`src/rtl/mem_port_arbiter_if.sv`:
```
// mem_port_arbiter_if: fetch, data and memory-port signals shared by the arbiter and its environment
interface mem_port_arbiter_if;
  logic        if_req;
  logic [31:0] if_addr;
  logic        if_ack;
  logic [31:0] if_rdata;
  logic        d_req;
  logic        d_rw;
  logic [1:0]  d_store_sel;
  logic [31:0] d_addr;
  logic [31:0] d_wdata;
  logic        d_ack;
  logic        d_err;
  logic [31:0] d_rdata;
  logic        m_req;
  logic        m_rw;
  logic [31:0] m_addr;
  logic [3:0]  m_be;
  logic [31:0] m_wdata;
  logic        m_ack;
  logic [31:0] m_rdata;
  modport master (
    input  if_req, if_addr, d_req, d_rw, d_store_sel, d_addr, d_wdata, m_ack, m_rdata,
    output if_ack, if_rdata, d_ack, d_err, d_rdata, m_req, m_rw, m_addr, m_be, m_wdata
  );
  modport slave (
    output if_req, if_addr, d_req, d_rw, d_store_sel, d_addr, d_wdata, m_ack, m_rdata,
    input  if_ack, if_rdata, d_ack, d_err, d_rdata, m_req, m_rw, m_addr, m_be, m_wdata
  );
endinterface

```
`src/rtl/mem_port_arbiter.sv`:
```
// mem_port_arbiter: shares one memory port between fetch and data requesters with bounded fetch starvation
module mem_port_arbiter #(
  parameter int STARVE_MAX = 4,
  parameter int CNT_W = 3
) (
  input logic clock,
  input logic reset,
  mem_port_arbiter_if.master bus
);
  typedef enum logic [1:0] {IDLE, BUSY_I, BUSY_D, ERR} state_t;
  state_t state_q, state_d;
  logic m_req_q, m_req_d, m_rw_q, m_rw_d;
  logic if_ack_q, if_ack_d, d_ack_q, d_ack_d, d_err_q, d_err_d;
  logic [31:0] m_addr_q, m_addr_d, m_wdata_q, m_wdata_d;
  logic [31:0] if_rdata_q, if_rdata_d, d_rdata_q, d_rdata_d;
  logic [3:0] m_be_q, m_be_d, lane_be;
  logic [31:0] lane_wdata;
  logic [CNT_W-1:0] starve_q, starve_d;
  logic [1:0] a, sel;
  logic misal, starved, if_ok, d_ok, f_win, d_win;
  always_comb begin
    a = bus.d_addr[1:0];
    sel = bus.d_store_sel == 2'b11 ? 2'b00 : bus.d_store_sel;
    lane_be = sel == 2'b01 ? 4'b0011 << a : sel == 2'b10 ? 4'b0001 << a : 4'b1111;
    lane_wdata = sel == 2'b01 ? {2{bus.d_wdata[15:0]}} : sel == 2'b10 ? {4{bus.d_wdata[7:0]}} : bus.d_wdata;
    misal = bus.d_rw & (((sel == 2'b01) & a[0]) | ((sel == 2'b00) & (a != 2'b00)));
    starved = starve_q == CNT_W'(STARVE_MAX);
    if_ok = bus.if_req & ~if_ack_q;
    d_ok = bus.d_req & ~d_ack_q;
    f_win = if_ok & (~bus.d_req | starved);
    d_win = d_ok & ~f_win;
    state_d = state_q;
    m_req_d = m_req_q;
    m_rw_d = m_rw_q;
    m_addr_d = m_addr_q;
    m_be_d = m_be_q;
    m_wdata_d = m_wdata_q;
    if_rdata_d = if_rdata_q;
    d_rdata_d = d_rdata_q;
    starve_d = starve_q;
    if_ack_d = 1'b0;
    d_ack_d = 1'b0;
    d_err_d = 1'b0;
    if (state_q == IDLE && f_win) begin
      state_d = BUSY_I;
      m_req_d = 1'b1;
      m_rw_d = 1'b0;
      m_addr_d = {bus.if_addr[31:2], 2'b00};
      m_be_d = 4'b1111;
      starve_d = '0;
    end else if (state_q == IDLE && d_win && misal) begin
      state_d = ERR;
    end else if (state_q == IDLE && d_win) begin
      state_d = BUSY_D;
      m_req_d = 1'b1;
      m_rw_d = bus.d_rw;
      m_addr_d = {bus.d_addr[31:2], 2'b00};
      m_be_d = bus.d_rw ? lane_be : 4'b1111;
      m_wdata_d = lane_wdata;
      starve_d = !bus.if_req ? '0 : starved ? starve_q : starve_q + 1'b1;
    end else if (state_q == BUSY_I && bus.m_ack) begin
      state_d = IDLE;
      m_req_d = 1'b0;
      if_ack_d = 1'b1;
      if_rdata_d = bus.m_rdata;
    end else if (state_q == BUSY_D && bus.m_ack) begin
      state_d = IDLE;
      m_req_d = 1'b0;
      d_ack_d = 1'b1;
      d_rdata_d = bus.m_rdata;
    end else if (state_q == ERR) begin
      state_d = IDLE;
      d_ack_d = 1'b1;
      d_err_d = 1'b1;
    end
  end
  always_ff @(posedge clock) begin
    if (reset) begin
      state_q <= IDLE;
      m_req_q <= 1'b0;
      m_rw_q <= 1'b0;
      m_addr_q <= '0;
      m_be_q <= '0;
      m_wdata_q <= '0;
      if_ack_q <= 1'b0;
      d_ack_q <= 1'b0;
      d_err_q <= 1'b0;
      if_rdata_q <= '0;
      d_rdata_q <= '0;
      starve_q <= '0;
    end else begin
      state_q <= state_d;
      m_req_q <= m_req_d;
      m_rw_q <= m_rw_d;
      m_addr_q <= m_addr_d;
      m_be_q <= m_be_d;
      m_wdata_q <= m_wdata_d;
      if_ack_q <= if_ack_d;
      d_ack_q <= d_ack_d;
      d_err_q <= d_err_d;
      if_rdata_q <= if_rdata_d;
      d_rdata_q <= d_rdata_d;
      starve_q <= starve_d;
    end
  end
  assign bus.m_req = m_req_q;
  assign bus.m_rw = m_rw_q;
  assign bus.m_addr = m_addr_q;
  assign bus.m_be = m_be_q;
  assign bus.m_wdata = m_wdata_q;
  assign bus.if_ack = if_ack_q;
  assign bus.if_rdata = if_rdata_q;
  assign bus.d_ack = d_ack_q;
  assign bus.d_err = d_err_q;
  assign bus.d_rdata = d_rdata_q;
endmodule

```
`src/flat_wrapper.sv`:
```
// flat-port wrapper written by rule: the top's interface ports become plain ports
module mem_port_arbiter_flat 
#(
  parameter int STARVE_MAX = 4,
  parameter int CNT_W = 3
)
  (clock, reset, bus_if_req, bus_if_addr, bus_d_req, bus_d_rw, bus_d_store_sel, bus_d_addr, bus_d_wdata, bus_m_ack, bus_m_rdata, bus_if_ack, bus_if_rdata, bus_d_ack, bus_d_err, bus_d_rdata, bus_m_req, bus_m_rw, bus_m_addr, bus_m_be, bus_m_wdata);
  mem_port_arbiter_if bus_i ();
  input logic clock;
  input logic reset;
  input wire logic [$bits(bus_i.if_req)-1:0] bus_if_req;
  input wire logic [$bits(bus_i.if_addr)-1:0] bus_if_addr;
  input wire logic [$bits(bus_i.d_req)-1:0] bus_d_req;
  input wire logic [$bits(bus_i.d_rw)-1:0] bus_d_rw;
  input wire logic [$bits(bus_i.d_store_sel)-1:0] bus_d_store_sel;
  input wire logic [$bits(bus_i.d_addr)-1:0] bus_d_addr;
  input wire logic [$bits(bus_i.d_wdata)-1:0] bus_d_wdata;
  input wire logic [$bits(bus_i.m_ack)-1:0] bus_m_ack;
  input wire logic [$bits(bus_i.m_rdata)-1:0] bus_m_rdata;
  output wire logic [$bits(bus_i.if_ack)-1:0] bus_if_ack;
  output wire logic [$bits(bus_i.if_rdata)-1:0] bus_if_rdata;
  output wire logic [$bits(bus_i.d_ack)-1:0] bus_d_ack;
  output wire logic [$bits(bus_i.d_err)-1:0] bus_d_err;
  output wire logic [$bits(bus_i.d_rdata)-1:0] bus_d_rdata;
  output wire logic [$bits(bus_i.m_req)-1:0] bus_m_req;
  output wire logic [$bits(bus_i.m_rw)-1:0] bus_m_rw;
  output wire logic [$bits(bus_i.m_addr)-1:0] bus_m_addr;
  output wire logic [$bits(bus_i.m_be)-1:0] bus_m_be;
  output wire logic [$bits(bus_i.m_wdata)-1:0] bus_m_wdata;
  assign bus_i.if_req = bus_if_req;
  assign bus_i.if_addr = bus_if_addr;
  assign bus_i.d_req = bus_d_req;
  assign bus_i.d_rw = bus_d_rw;
  assign bus_i.d_store_sel = bus_d_store_sel;
  assign bus_i.d_addr = bus_d_addr;
  assign bus_i.d_wdata = bus_d_wdata;
  assign bus_i.m_ack = bus_m_ack;
  assign bus_i.m_rdata = bus_m_rdata;
  assign bus_if_ack = bus_i.if_ack;
  assign bus_if_rdata = bus_i.if_rdata;
  assign bus_d_ack = bus_i.d_ack;
  assign bus_d_err = bus_i.d_err;
  assign bus_d_rdata = bus_i.d_rdata;
  assign bus_m_req = bus_i.m_req;
  assign bus_m_rw = bus_i.m_rw;
  assign bus_m_addr = bus_i.m_addr;
  assign bus_m_be = bus_i.m_be;
  assign bus_m_wdata = bus_i.m_wdata;
  mem_port_arbiter #(.STARVE_MAX(STARVE_MAX), .CNT_W(CNT_W)) u_core (.clock(clock), .reset(reset), .bus(bus_i));
endmodule
```
`config.mk`:
```
export PLATFORM = ihp-sg13g2
export DESIGN_NAME = mem_port_arbiter_flat
export DESIGN_NICKNAME = d
export VERILOG_FILES = /design/src/rtl/mem_port_arbiter_if.sv /design/src/rtl/mem_port_arbiter.sv /design/src/flat_wrapper.sv
export SDC_FILE = /design/constraint.sdc
export NUM_CORES = 1
export LEC_CHECK = 0
export BUFFER_PORTS_ARGS = -buffer_cell sg13g2_buf_2
export CORE_UTILIZATION = 46
export DETAILED_ROUTE_END_ITERATION = 8
export PLACE_DENSITY = 0.78
export REMOVE_ABC_BUFFERS = 1
export SLEW_MARGIN = 20
export SYNTH_ARGS = -nofsm -noshare
export SYNTH_HDL_FRONTEND = slang
export SYNTH_SLANG_ARGS = --single-unit
```
`constraint.sdc`:
```
create_clock -name clock -period 1.06 [get_ports clock]
set_input_delay 0.212 -clock clock [delete_from_list [all_inputs] [get_ports clock]]
set_output_delay 0.212 -clock clock [all_outputs]
set_load 0.01 [all_outputs]
```
==> results.cfg, run 1 <==
[cells_and_area]
multi_input_area_um2 = 5210
layout_common_cells = buf_2, nand2_1, tiehi, dfrbpq_1, a21oi_1
num-nets-final = 1455
drive_gt1_share_pct = 34.2
diodes = 0
regArea_um2 = 6860
syn_to_final_growth_pct = 54.2
layout.cells.most_common = buf_2
stdcell_count = 1329
fill_cells = 1201

[yosys]
synth.area.mux_share_pct = 3.44
synth_flop_cell = dfrbpq_1
synth.avg_cell_area_um2 = 16.7
synth_comb_area_leader = simple AND/OR/NAND/NOR gates
synthXorXnorAreaFrac_pct = 0
ys_ff_latch = 140
synth_compound_area_share_pct = 13.6
yosys.area_share.simple_pct = 22.5
synth_area_um2 = 12700
syn_inst = 759
yosysWarnings = 1
synth.distinct_cells = 30
ys_seq_area_share_pct = 54.1

[clocking]
htreeDepth = 5
cts_buffer_depth = 3
cts_tree = built
cts.root.buffer_cell = buf_8
clkTransAtPathRegs_ns = 0.03
insertion_delay_ns = 0.37
cts_sinks = 140
cts_inserted_buffers = 49

[timing]
fmax_ghz = 0.826
grt_setup_unrepaired = true
timing.final.ws_setup_ns = -0.150
slew_violations = 0
hold_viol_final = 0
period_share_pct = 114
drv_fanout = 1
finClkSkew_ns = 0.00437
setup-violations-final = 71
min_period_ns = 1.21
worst_pin_slew_ns = 0.289
slew_headroom_pct = 88.5
setup_tns_ns = -6.95

[floorplanning]
taps = 0
die_h_um = 201
dieArea_um2 = 40400
start_util_pct = 47.1
ios = 273
num_rows = 43
die_x_um = 201
core_area_um2 = 26900

[worst_setup_path]
r2r_start = u_core.bus.d_ack$_SDFF_PP0_
crit_arrival_ns = 1.45
cp_cell_sequence = nand2b_2 -> nand2b_1 -> a221oi_1 -> buf_4 -> buf_16 -> buf_16 -> nand2b_1 -> a21oi_2
required_ns = 1.30
slowest_delay_ns = 0.21
crit_type = reg2reg
worstSetupStartpoint = u_core.bus.d_ack$_SDFF_PP0_
critPathMaxFanout = 8
crit_path_top_delay_cell = buf_4
start_kind = flip-flop
endpoint_kind = flip-flop

[global_route]
first_global_vias = 7219
grt_pass1_wl_um = 49000
overflow = 0
grt_max_degree = 17
antenna_found_initial = 0
grtUsageTotal_pct = 10.6

[route]
wl_metal2_um = 18700
drtIter0Drc = 445
wl_metal3_um = 13800
vias_per_cell = 5.27
postRouteAntennaNets = 0
wirelength_um = 33500
wl_metal4_um = 976
first_pass_iters = 5
wl_per_cell_um = 25.2
vias = 6998
drc = 0

[pwr]
ir_drop_v = 0.0122
clkPwrFrac_pct = 39.8
power_mw = 16.1
p_int_mw = 13.1
seqPwrFrac_pct = 47.8
combPwrFrac_pct = 12.4
netSwitchingFraction_pct = 18.3
power.switching_mw = 2.94
power_density_nw_per_um2 = 823
power_leakage_nw = 632

[placed_design]
dpl.hpwl_um = 25800
io_buffer_count = 268
gp_congestion = 0.553
place_inst = 1253

[outcome]
violations = max-fanout violations, negative setup slack
outcome = finished, violations left

[worst_hold_path]
holdCritStartpoint = bus_m_rdata[24]
hp-class = in2reg

[flow_run]
drv_cap = 0
==> critical path, delay by kind of cell, from the launching register on <==
family / cells / cell delay (ns)
simple gates: 3 / 0.31
buf+inv: 3 / 0.39
compound gates: 2 / 0.20
flops: 1 / 0.18
==> per-layer routing <==
metal | track usage (%) | part of all wire [%] | vias up
Metal1 | - | - | 3675
Metal2 | 27.4 | 56 | 3167
Metal3 | 16.0 | 41 | 156
Metal4 | 0.166 | 2.9 | 0
Metal5 | 0 | 0 | -
==> area by class of cell <==
cell class / count / area share, %
clock inverter: 12 / 0.334
inverter: 10 / 0.279
clock buffer: 49 / 7.70
multi-input combinational: 540 / 26.7
sequential: 140 / 35.1
tie: 142 / 5.28
timing repair buffer: 436 / 24.6
==> cell usage after synthesis, types with 2 or more instances <==
cell type	instances	share of area, %
nand2_1	166	9.5
dfrbpq_1	140	54
a21oi_1	113	8.1
nand2b_1	48	3.4
nor2_1	48	2.7
buf_1	38	2.2
a221oi_1	37	4.2
and2_1	36	2.6
nor3_1	27	1.9
mux2_1	24	3.4
o21ai_1	16	1.1
buf_2	13	0.93
buf_8	12	2.2
inv_1	10	0.43
nor3_2	6	0.77
buf_4	4	0.46
nand3_1	4	0.29
nor2b_1	4	0.29
or2_1	2	0.14
==> power groups by stage <==
stage	logic (mW)	registers (mW)	clock network [mW]
after CTS	1.83	7.68	6.45
after global placement	1.61	7.73	0
after floorplan	0.693	7.78	0
after global routing	2.15	7.71	6.71
after detailed placement	1.64	7.74	0
final	1.99	7.69	6.39
==> worst paths after layout <==
kind / cells after the start / to / slack (ns)
worst max-delay path: 8 / u_core.bus.m_wdata[5]$_SDFFE_PP0P_ / -0.15
worst min-delay path: 3 / u_core.bus.if_rdata[24]$_SDFFE_PP0P_ / 0.02
worst max register to register: 8 / u_core.bus.m_wdata[5]$_SDFFE_PP0P_ / -0.15
worst min register to register: 2 / u_core.bus.d_rdata[22]$_SDFFE_PP0P_ / 0.29
==> stage by stage <==
step	area [um2]	setup slack [ns]	util, %	hold WS [ns]
final	19500	-0.150	72.6	0.0247
after global routing	19500	-0.231	72.6	0.00526
after CTS	19100	-0.0989	71.0	0.00197
after detailed placement	17000	-0.232	63.0	0.287
after global placement	17000	-0.200	63.0	0.282
after floorplan	13000	-1.79	-	0.265
==> kinds of logic (layout without fill, tap and decap cells) <==
family | Yosys count | in the layout
AND/OR/NAND/NOR | 349 | 349
AO/OA/AOI/OAI | 167 | 167
flip-flops | 140 | 140
buffers and inverters | 77 | 507
multiplexers | 24 | 24
other | 2 | 142
==> registers in the layout, indices dropped and copies added, names as in the netlist <==
| signal | cells |
|---|---|
| u_core.bus.m_addr | 30 |
| u_core.bus.d_rdata | 32 |
| u_core.bus.d_ack | 1 |
| u_core.bus.if_rdata | 32 |
| u_core.bus.m_rw | 1 |
| u_core.bus.m_req | 1 |
| u_core.bus.if_ack | 1 |
| u_core.starve_q | 3 |
| u_core.bus.m_be | 4 |
| u_core.state_q | 2 |
| u_core.bus.m_wdata | 32 |
| u_core.bus.d_err | 1 |
==> what timing repair did <==
| item | in CTS | in global routing |
|---|---|---|
| endpoints found under the setup margin | 89 | 123 |
| gates resized for setup | 55 | 53 |
| hold buffers | 0 | 0 |
| pin swaps | 54 | 31 |
| setup buffers | 15 | 9 |
(Power assumes the default switching activity.)
==> run 2, diff against run 1 <==
RECOVER_POWER = 50   (was not set)
==> run 2 against run 1 <==
  * The flow still finishes with violations (max-fanout violations, negative setup slack)
  * Via count is 0.50% higher
  * Clock power hardly changed
  * Power is 0.30% lower
  * Largest cell class unchanged
==> results.cfg, run 2 (synthesized netlist as in run 1, its figures left out) <==
[floorplanning]
taps = 0
die_h_um = 201
core_area_um2 = 26900
ios = 273
die_x_um = 201
dieArea_um2 = 40400
num_rows = 43
start_util_pct = 47.1

[worst_setup_path]
crit_type = reg2reg
cp_cell_sequence = nand2b_2 -> nand2b_1 -> a221oi_1 -> buf_4 -> buf_16 -> buf_16 -> nand2b_1 -> a21oi_2
reg2reg_slack_ns = -0.15
required_ns = 1.30
r2r_end = u_core.bus.m_wdata[5]$_SDFFE_PP0P_
crit_arrival_ns = 1.45
reg2reg_depth = 8
critPathMaxFanout = 8
r2r_start = u_core.bus.d_ack$_SDFF_PP0_
start_kind = flip-flop
endpoint_kind = flip-flop
crit_path_top_delay_cell = buf_4
slowest_delay_ns = 0.21

[flow_run]
drv_cap = 0

[timing]
fmax_ghz = 0.827
finClkSkew_ns = 0.00467
setup-violations-final = 77
worst_pin_slew_ns = 0.293
slew_violations = 0
grt_setup_unrepaired = true
period_share_pct = 114
drv_fanout = 1
slew_headroom_pct = 88.3
hold_ws_ns = 0.0245
min_period_ns = 1.21
setup_tns_ns = -6.91
hold_viol_final = 0
timing.final.ws_setup_ns = -0.148

[cells_and_area]
stdcell_count = 1329
layout.cells.most_common = buf_2
layout_common_cells = buf_2, buf_1, nand2_1, tiehi, dfrbpq_1
drive_gt1_share_pct = 26.9
num-nets-final = 1455
diodes = 0
syn_to_final_growth_pct = 52.7

[route]
wl_per_cell_um = 25.1
drc = 0
drtIter0Drc = 447
vias = 7033
wirelength_um = 33400
postRouteAntennaNets = 0
first_pass_iters = 4
vias_per_cell = 5.29

[pwr]
power_density_nw_per_um2 = 828
ir_drop_v = 0.0139
power_leakage_nw = 627
power_mw = 16.0

[placed_design]
io_buffer_count = 268
gp_congestion = 0.553
place_inst = 1253
dpl.hpwl_um = 25800

[global_route]
grtUsageTotal_pct = 10.6
antenna_found_initial = 0
first_global_vias = 7219
grt_pass1_wl_um = 49000
overflow = 0
grt_max_degree = 17

[clocking]
cts_tree = built
cts_buffer_depth = 3
ctsHoldBuffers = 0
insertion_delay_ns = 0.37
cts_sinks = 140
htreeDepth = 5
cts.root.buffer_cell = buf_8
clkTransAtPathRegs_ns = 0.03
cts_inserted_buffers = 49

[worst_hold_path]
holdCritStartpoint = bus_m_rdata[24]
min_path_cells = 3
hp-class = in2reg
whs_endpoint = u_core.bus.if_rdata[24]$_SDFFE_PP0P_

[outcome]
violations = max-fanout violations, negative setup slack
outcome = finished, violations left
run 2: changes by cell type in the layout (fill, tap and decap cells not counted):
cell / previous run / this run
buf_2: 289 / 194
buf_1: 91 / 187
nand2_2: 24 / 23
nand2_1: 143 / 144
buf_4: 16 / 15
run 2: report_power, final:
group          switching [mW]  internal, mW
sequential              0.107          7.58
clock                    1.89          4.50
combinational           0.931          1.01
run 2: worst max-delay path: cells and delay by family, from the launching register on:
family	cells	cell delay, ns
AND/OR/NAND/NOR	3	0.32
flip-flops	1	0.18
buffers and inverters	3	0.40
AO/OA/AOI/OAI	2	0.19
run 2: area by class of cell:
cell class	instances	area, um2
inverters	10	54.4
clock inverters	12	65.3
fillers	1262	7570
clock buffers	49	1500
repair buffers	436	4630
multi-input cells	540	5210
tie cells	142	1030
flip-flops and latches	140	6860
run 2: per-stage QoR:
step           worst slack (ns)  utilization [%]  cell area [um2]
3_5_place_dp             -0.232             63.0            17000
5_1_grt                  -0.231             71.9            19400
3_3_place_gp             -0.200             63.0            17000
6_report                 -0.148             71.9            19400
2_1_floorplan             -1.79                -            13000
4_1_cts                 -0.0989             71.0            19100
run 2: worst max-delay path by stage:
stage / end / start / slack, ns / cells after the start
final: u_core.bus.m_wdata[5]$_SDFFE_PP0P_ / u_core.bus.d_ack$_SDFF_PP0_ / -0.15 / 8
after global routing: u_core.bus.m_addr[7]$_SDFFE_PP0P_ / u_core.starve_q[1]$_SDFFE_PP0P_ / -0.23 / 8
after CTS: u_core.bus.m_be[3]$_SDFFE_PP0P_ / u_core.starve_q[1]$_SDFFE_PP0P_ / -0.1 / 6
after detailed placement: u_core.bus.m_wdata[3]$_SDFFE_PP0P_ / bus_d_store_sel[0] / -0.23 / 9
after global placement: u_core.bus.m_addr[3]$_SDFFE_PP0P_ / bus_d_store_sel[0] / -0.20 / 9
after floorplan: u_core.starve_q[1]$_SDFFE_PP0P_ / bus_d_store_sel[0] / -1.79 / 5
run 2: what timing repair did:
action                                 CTS  global route
setup buffers                           15             9
endpoints found under the hold margin    0             0
gates resized for setup                 55            53
pin swaps                               54            31
setup endpoints to repair               89           123
run 2: routing by layer:
metal,routed length (um),GRT usage (%),vias up
Metal5,0,0,-
Metal4,896,0.166,0
Metal3,13900,16.0,149
Metal2,18600,27.4,3207
Metal1,-,-,3677
==> run 3, diff against run 2 <==
BUFFER_PORTS_ARGS = -buffer_cell sg13g2_buf_4   (was -buffer_cell sg13g2_buf_2)
HOLD_SLACK_MARGIN = 0.06   (was not set)
==> run 3 against run 2 <==
  * The run still ends with max-fanout violations, negative setup slack unresolved
  * Register-to-register slack worse by 0.04 ns
  * Via count rose by 10%
  * Sequential power about the same
  * Count of clock-buffer cells in the layout unchanged
  * Global-route usage grew 1.8 points
  * Setup slack got worse by 0.037 ns
  * Maximum frequency down 2.9%
  * Flip-flop and latch count stayed put
  * Sequential share of layout area fell by 3.8 points
  * Cell count is 5.9% higher
  * Non-clock buffer count up 79
==> results.cfg, run 3 (synthesized netlist as in run 1, its figures left out) <==
[cells_and_area]
num-nets-final = 1534
drive_gt1_share_pct = 28.6
layout_common_cells = buf_4, buf_1, nand2_1, tiehi, dfrbpq_1
layout.cells.most_common = buf_4
fin_area_um2 = 21700
diodes = 0
syn_to_final_growth_pct = 71.1

[global_route]
grt_pass1_wl_um = 56500
first_global_vias = 7818
antenna_found_initial = 0
grt_max_degree = 17
grtUsageTotal_pct = 12.4
overflow = 0

[clocking]
cts.root.buffer_cell = buf_8
cts_inserted_buffers = 49
cts_sinks = 140
htreeDepth = 5
insertion_delay_ns = 0.37
cts_buffer_depth = 3
clkTransAtPathRegs_ns = 0.03
cts_tree = built

[worst_setup_path]
start_kind = flip-flop
crit_arrival_ns = 1.46
crit_type = reg2reg
critPathBufInv = 2
slowest_delay_ns = 0.25
required_ns = 1.27
path_delay_family = simple AND/OR/NAND/NOR gates
crit_path_top_delay_cell = and3_2
critPathMaxFanout = 8
cp_cell_sequence = nand2b_2 -> o21ai_1 -> and3_2 -> buf_8 -> buf_16 -> a221oi_1 -> nor3_1
endpoint_kind = flip-flop

[route]
wl_per_cell_um = 28.1
drc = 0
vias_per_cell = 5.51
postRouteAntennaNets = 0
first_pass_iters = 5
drtIter0Drc = 576
vias = 7761
wirelength_um = 39600

[placed_design]
pre_cts_slack_ns = -0.269
placed_area_um2 = 18500
gp_congestion = 0.569
dpl.hpwl_um = 27100
io_buffer_count = 268

[timing]
min_period_ns = 1.25
slew_headroom_pct = 89.0
fmax_ghz = 0.803
finClkSkew_ns = 0.00552
hold_viol_final = 0
setup-violations-final = 72
timing.final.ws_setup_ns = -0.185
slew_violations = 0
period_share_pct = 117
drv_fanout = 1
grt_setup_unrepaired = true
worst_pin_slew_ns = 0.276

[floorplanning]
ios = 273
dieArea_um2 = 40400
die_x_um = 201
core_area_um2 = 26900
num_rows = 43
taps = 0
die_h_um = 201
start_util_pct = 47.1

[pwr]
power_leakage_nw = 556
power_density_nw_per_um2 = 759
power_mw = 16.5
ir_drop_v = 0.0282

[outcome]
outcome = finished, violations left
violations = max-fanout violations, negative setup slack

[flow_run]
drv_cap = 0

[worst_hold_path]
hp-class = in2reg
## run 3: cell types whose count changed in the layout (fill, tap and decap cells not counted), moves of 12 or more
cell,before,now
nor2_2,4,29
buf_4,15,188
dlygate4sd3_1,0,71
buf_8,57,75
nor2_1,45,20
buf_2,194,28
buf_16,32,20
dlygate4sd1_1,0,26
buf_1,187,155
## run 3: tightest hold or removal path, delay by kind of cell
kind	cells	cell delay, ns
AOI/OAI and AO/OA	1	0.09
and+or+nand+nor	2	0.10
buffers and inverters	1	0.06
## run 3: where the power goes
group	internal (mW)	switching, mW
logic	1.28	1.03
clock network	4.50	1.95
registers	7.58	0.117
total	13.4	3.10
## run 3: timing repair
action / in CTS / in global routing
pin swaps: 24 / 28
hold endpoints to repair: 105 / 0
endpoints found under the setup margin: 117 / 122
hold buffers: 72 / 0
setup buffers: 9 / 11
resized for setup: 74 / 74
## run 3: final timing paths
path	from	end	slack, ns	cells after the start
worst max-delay path	u_core.starve_q[1]$_SDFFE_PP0P_	u_core.bus.m_addr[13]$_SDFFE_PP0P_	-0.19	7
worst min-delay path	bus_d_addr[10]	u_core.bus.m_addr[10]$_SDFFE_PP0P_	0.14	4
worst max register to register	u_core.starve_q[1]$_SDFFE_PP0P_	u_core.bus.m_addr[13]$_SDFFE_PP0P_	-0.19	7
worst min register to register	u_core.bus.d_rdata[13]$_SDFFE_PP0P_	u_core.bus.d_rdata[13]$_SDFFE_PP0P_	0.29	2
## run 3: layout make-up
class / instances / area [um2]
clock inverters: 12 / 65.3
tie cells: 142 / 1030
flip-flops and latches: 140 / 6860
fillers: 980 / 5240
inverters: 10 / 54.4
clock buffers: 49 / 1500
repair buffers: 515 / 6830
multi-input cells: 540 / 5330
## run 3: through the flow
step	setup TNS, ns	hold slack, ns	utilization [%]	instances
6_report	-6.71	0.137	80.5	1408
3_3_place_gp	-11.34	0.288	68.8	1258
4_1_cts	-3.87	0.112	80.6	1399
5_1_grt	-12.14	0.114	80.5	1408
2_1_floorplan	-106.90	0.265	-	832
3_5_place_dp	-14.15	0.291	68.8	1258
## run 3: metal layers
| layer | GRT usage [%] | routed length (um) |
|---|---|---|
| Metal2 | 32.7 | 21900 |
| Metal3 | 17.1 | 15000 |
| Metal4 | 1.49 | 2600 |
| Metal5 | 0 | 29 |
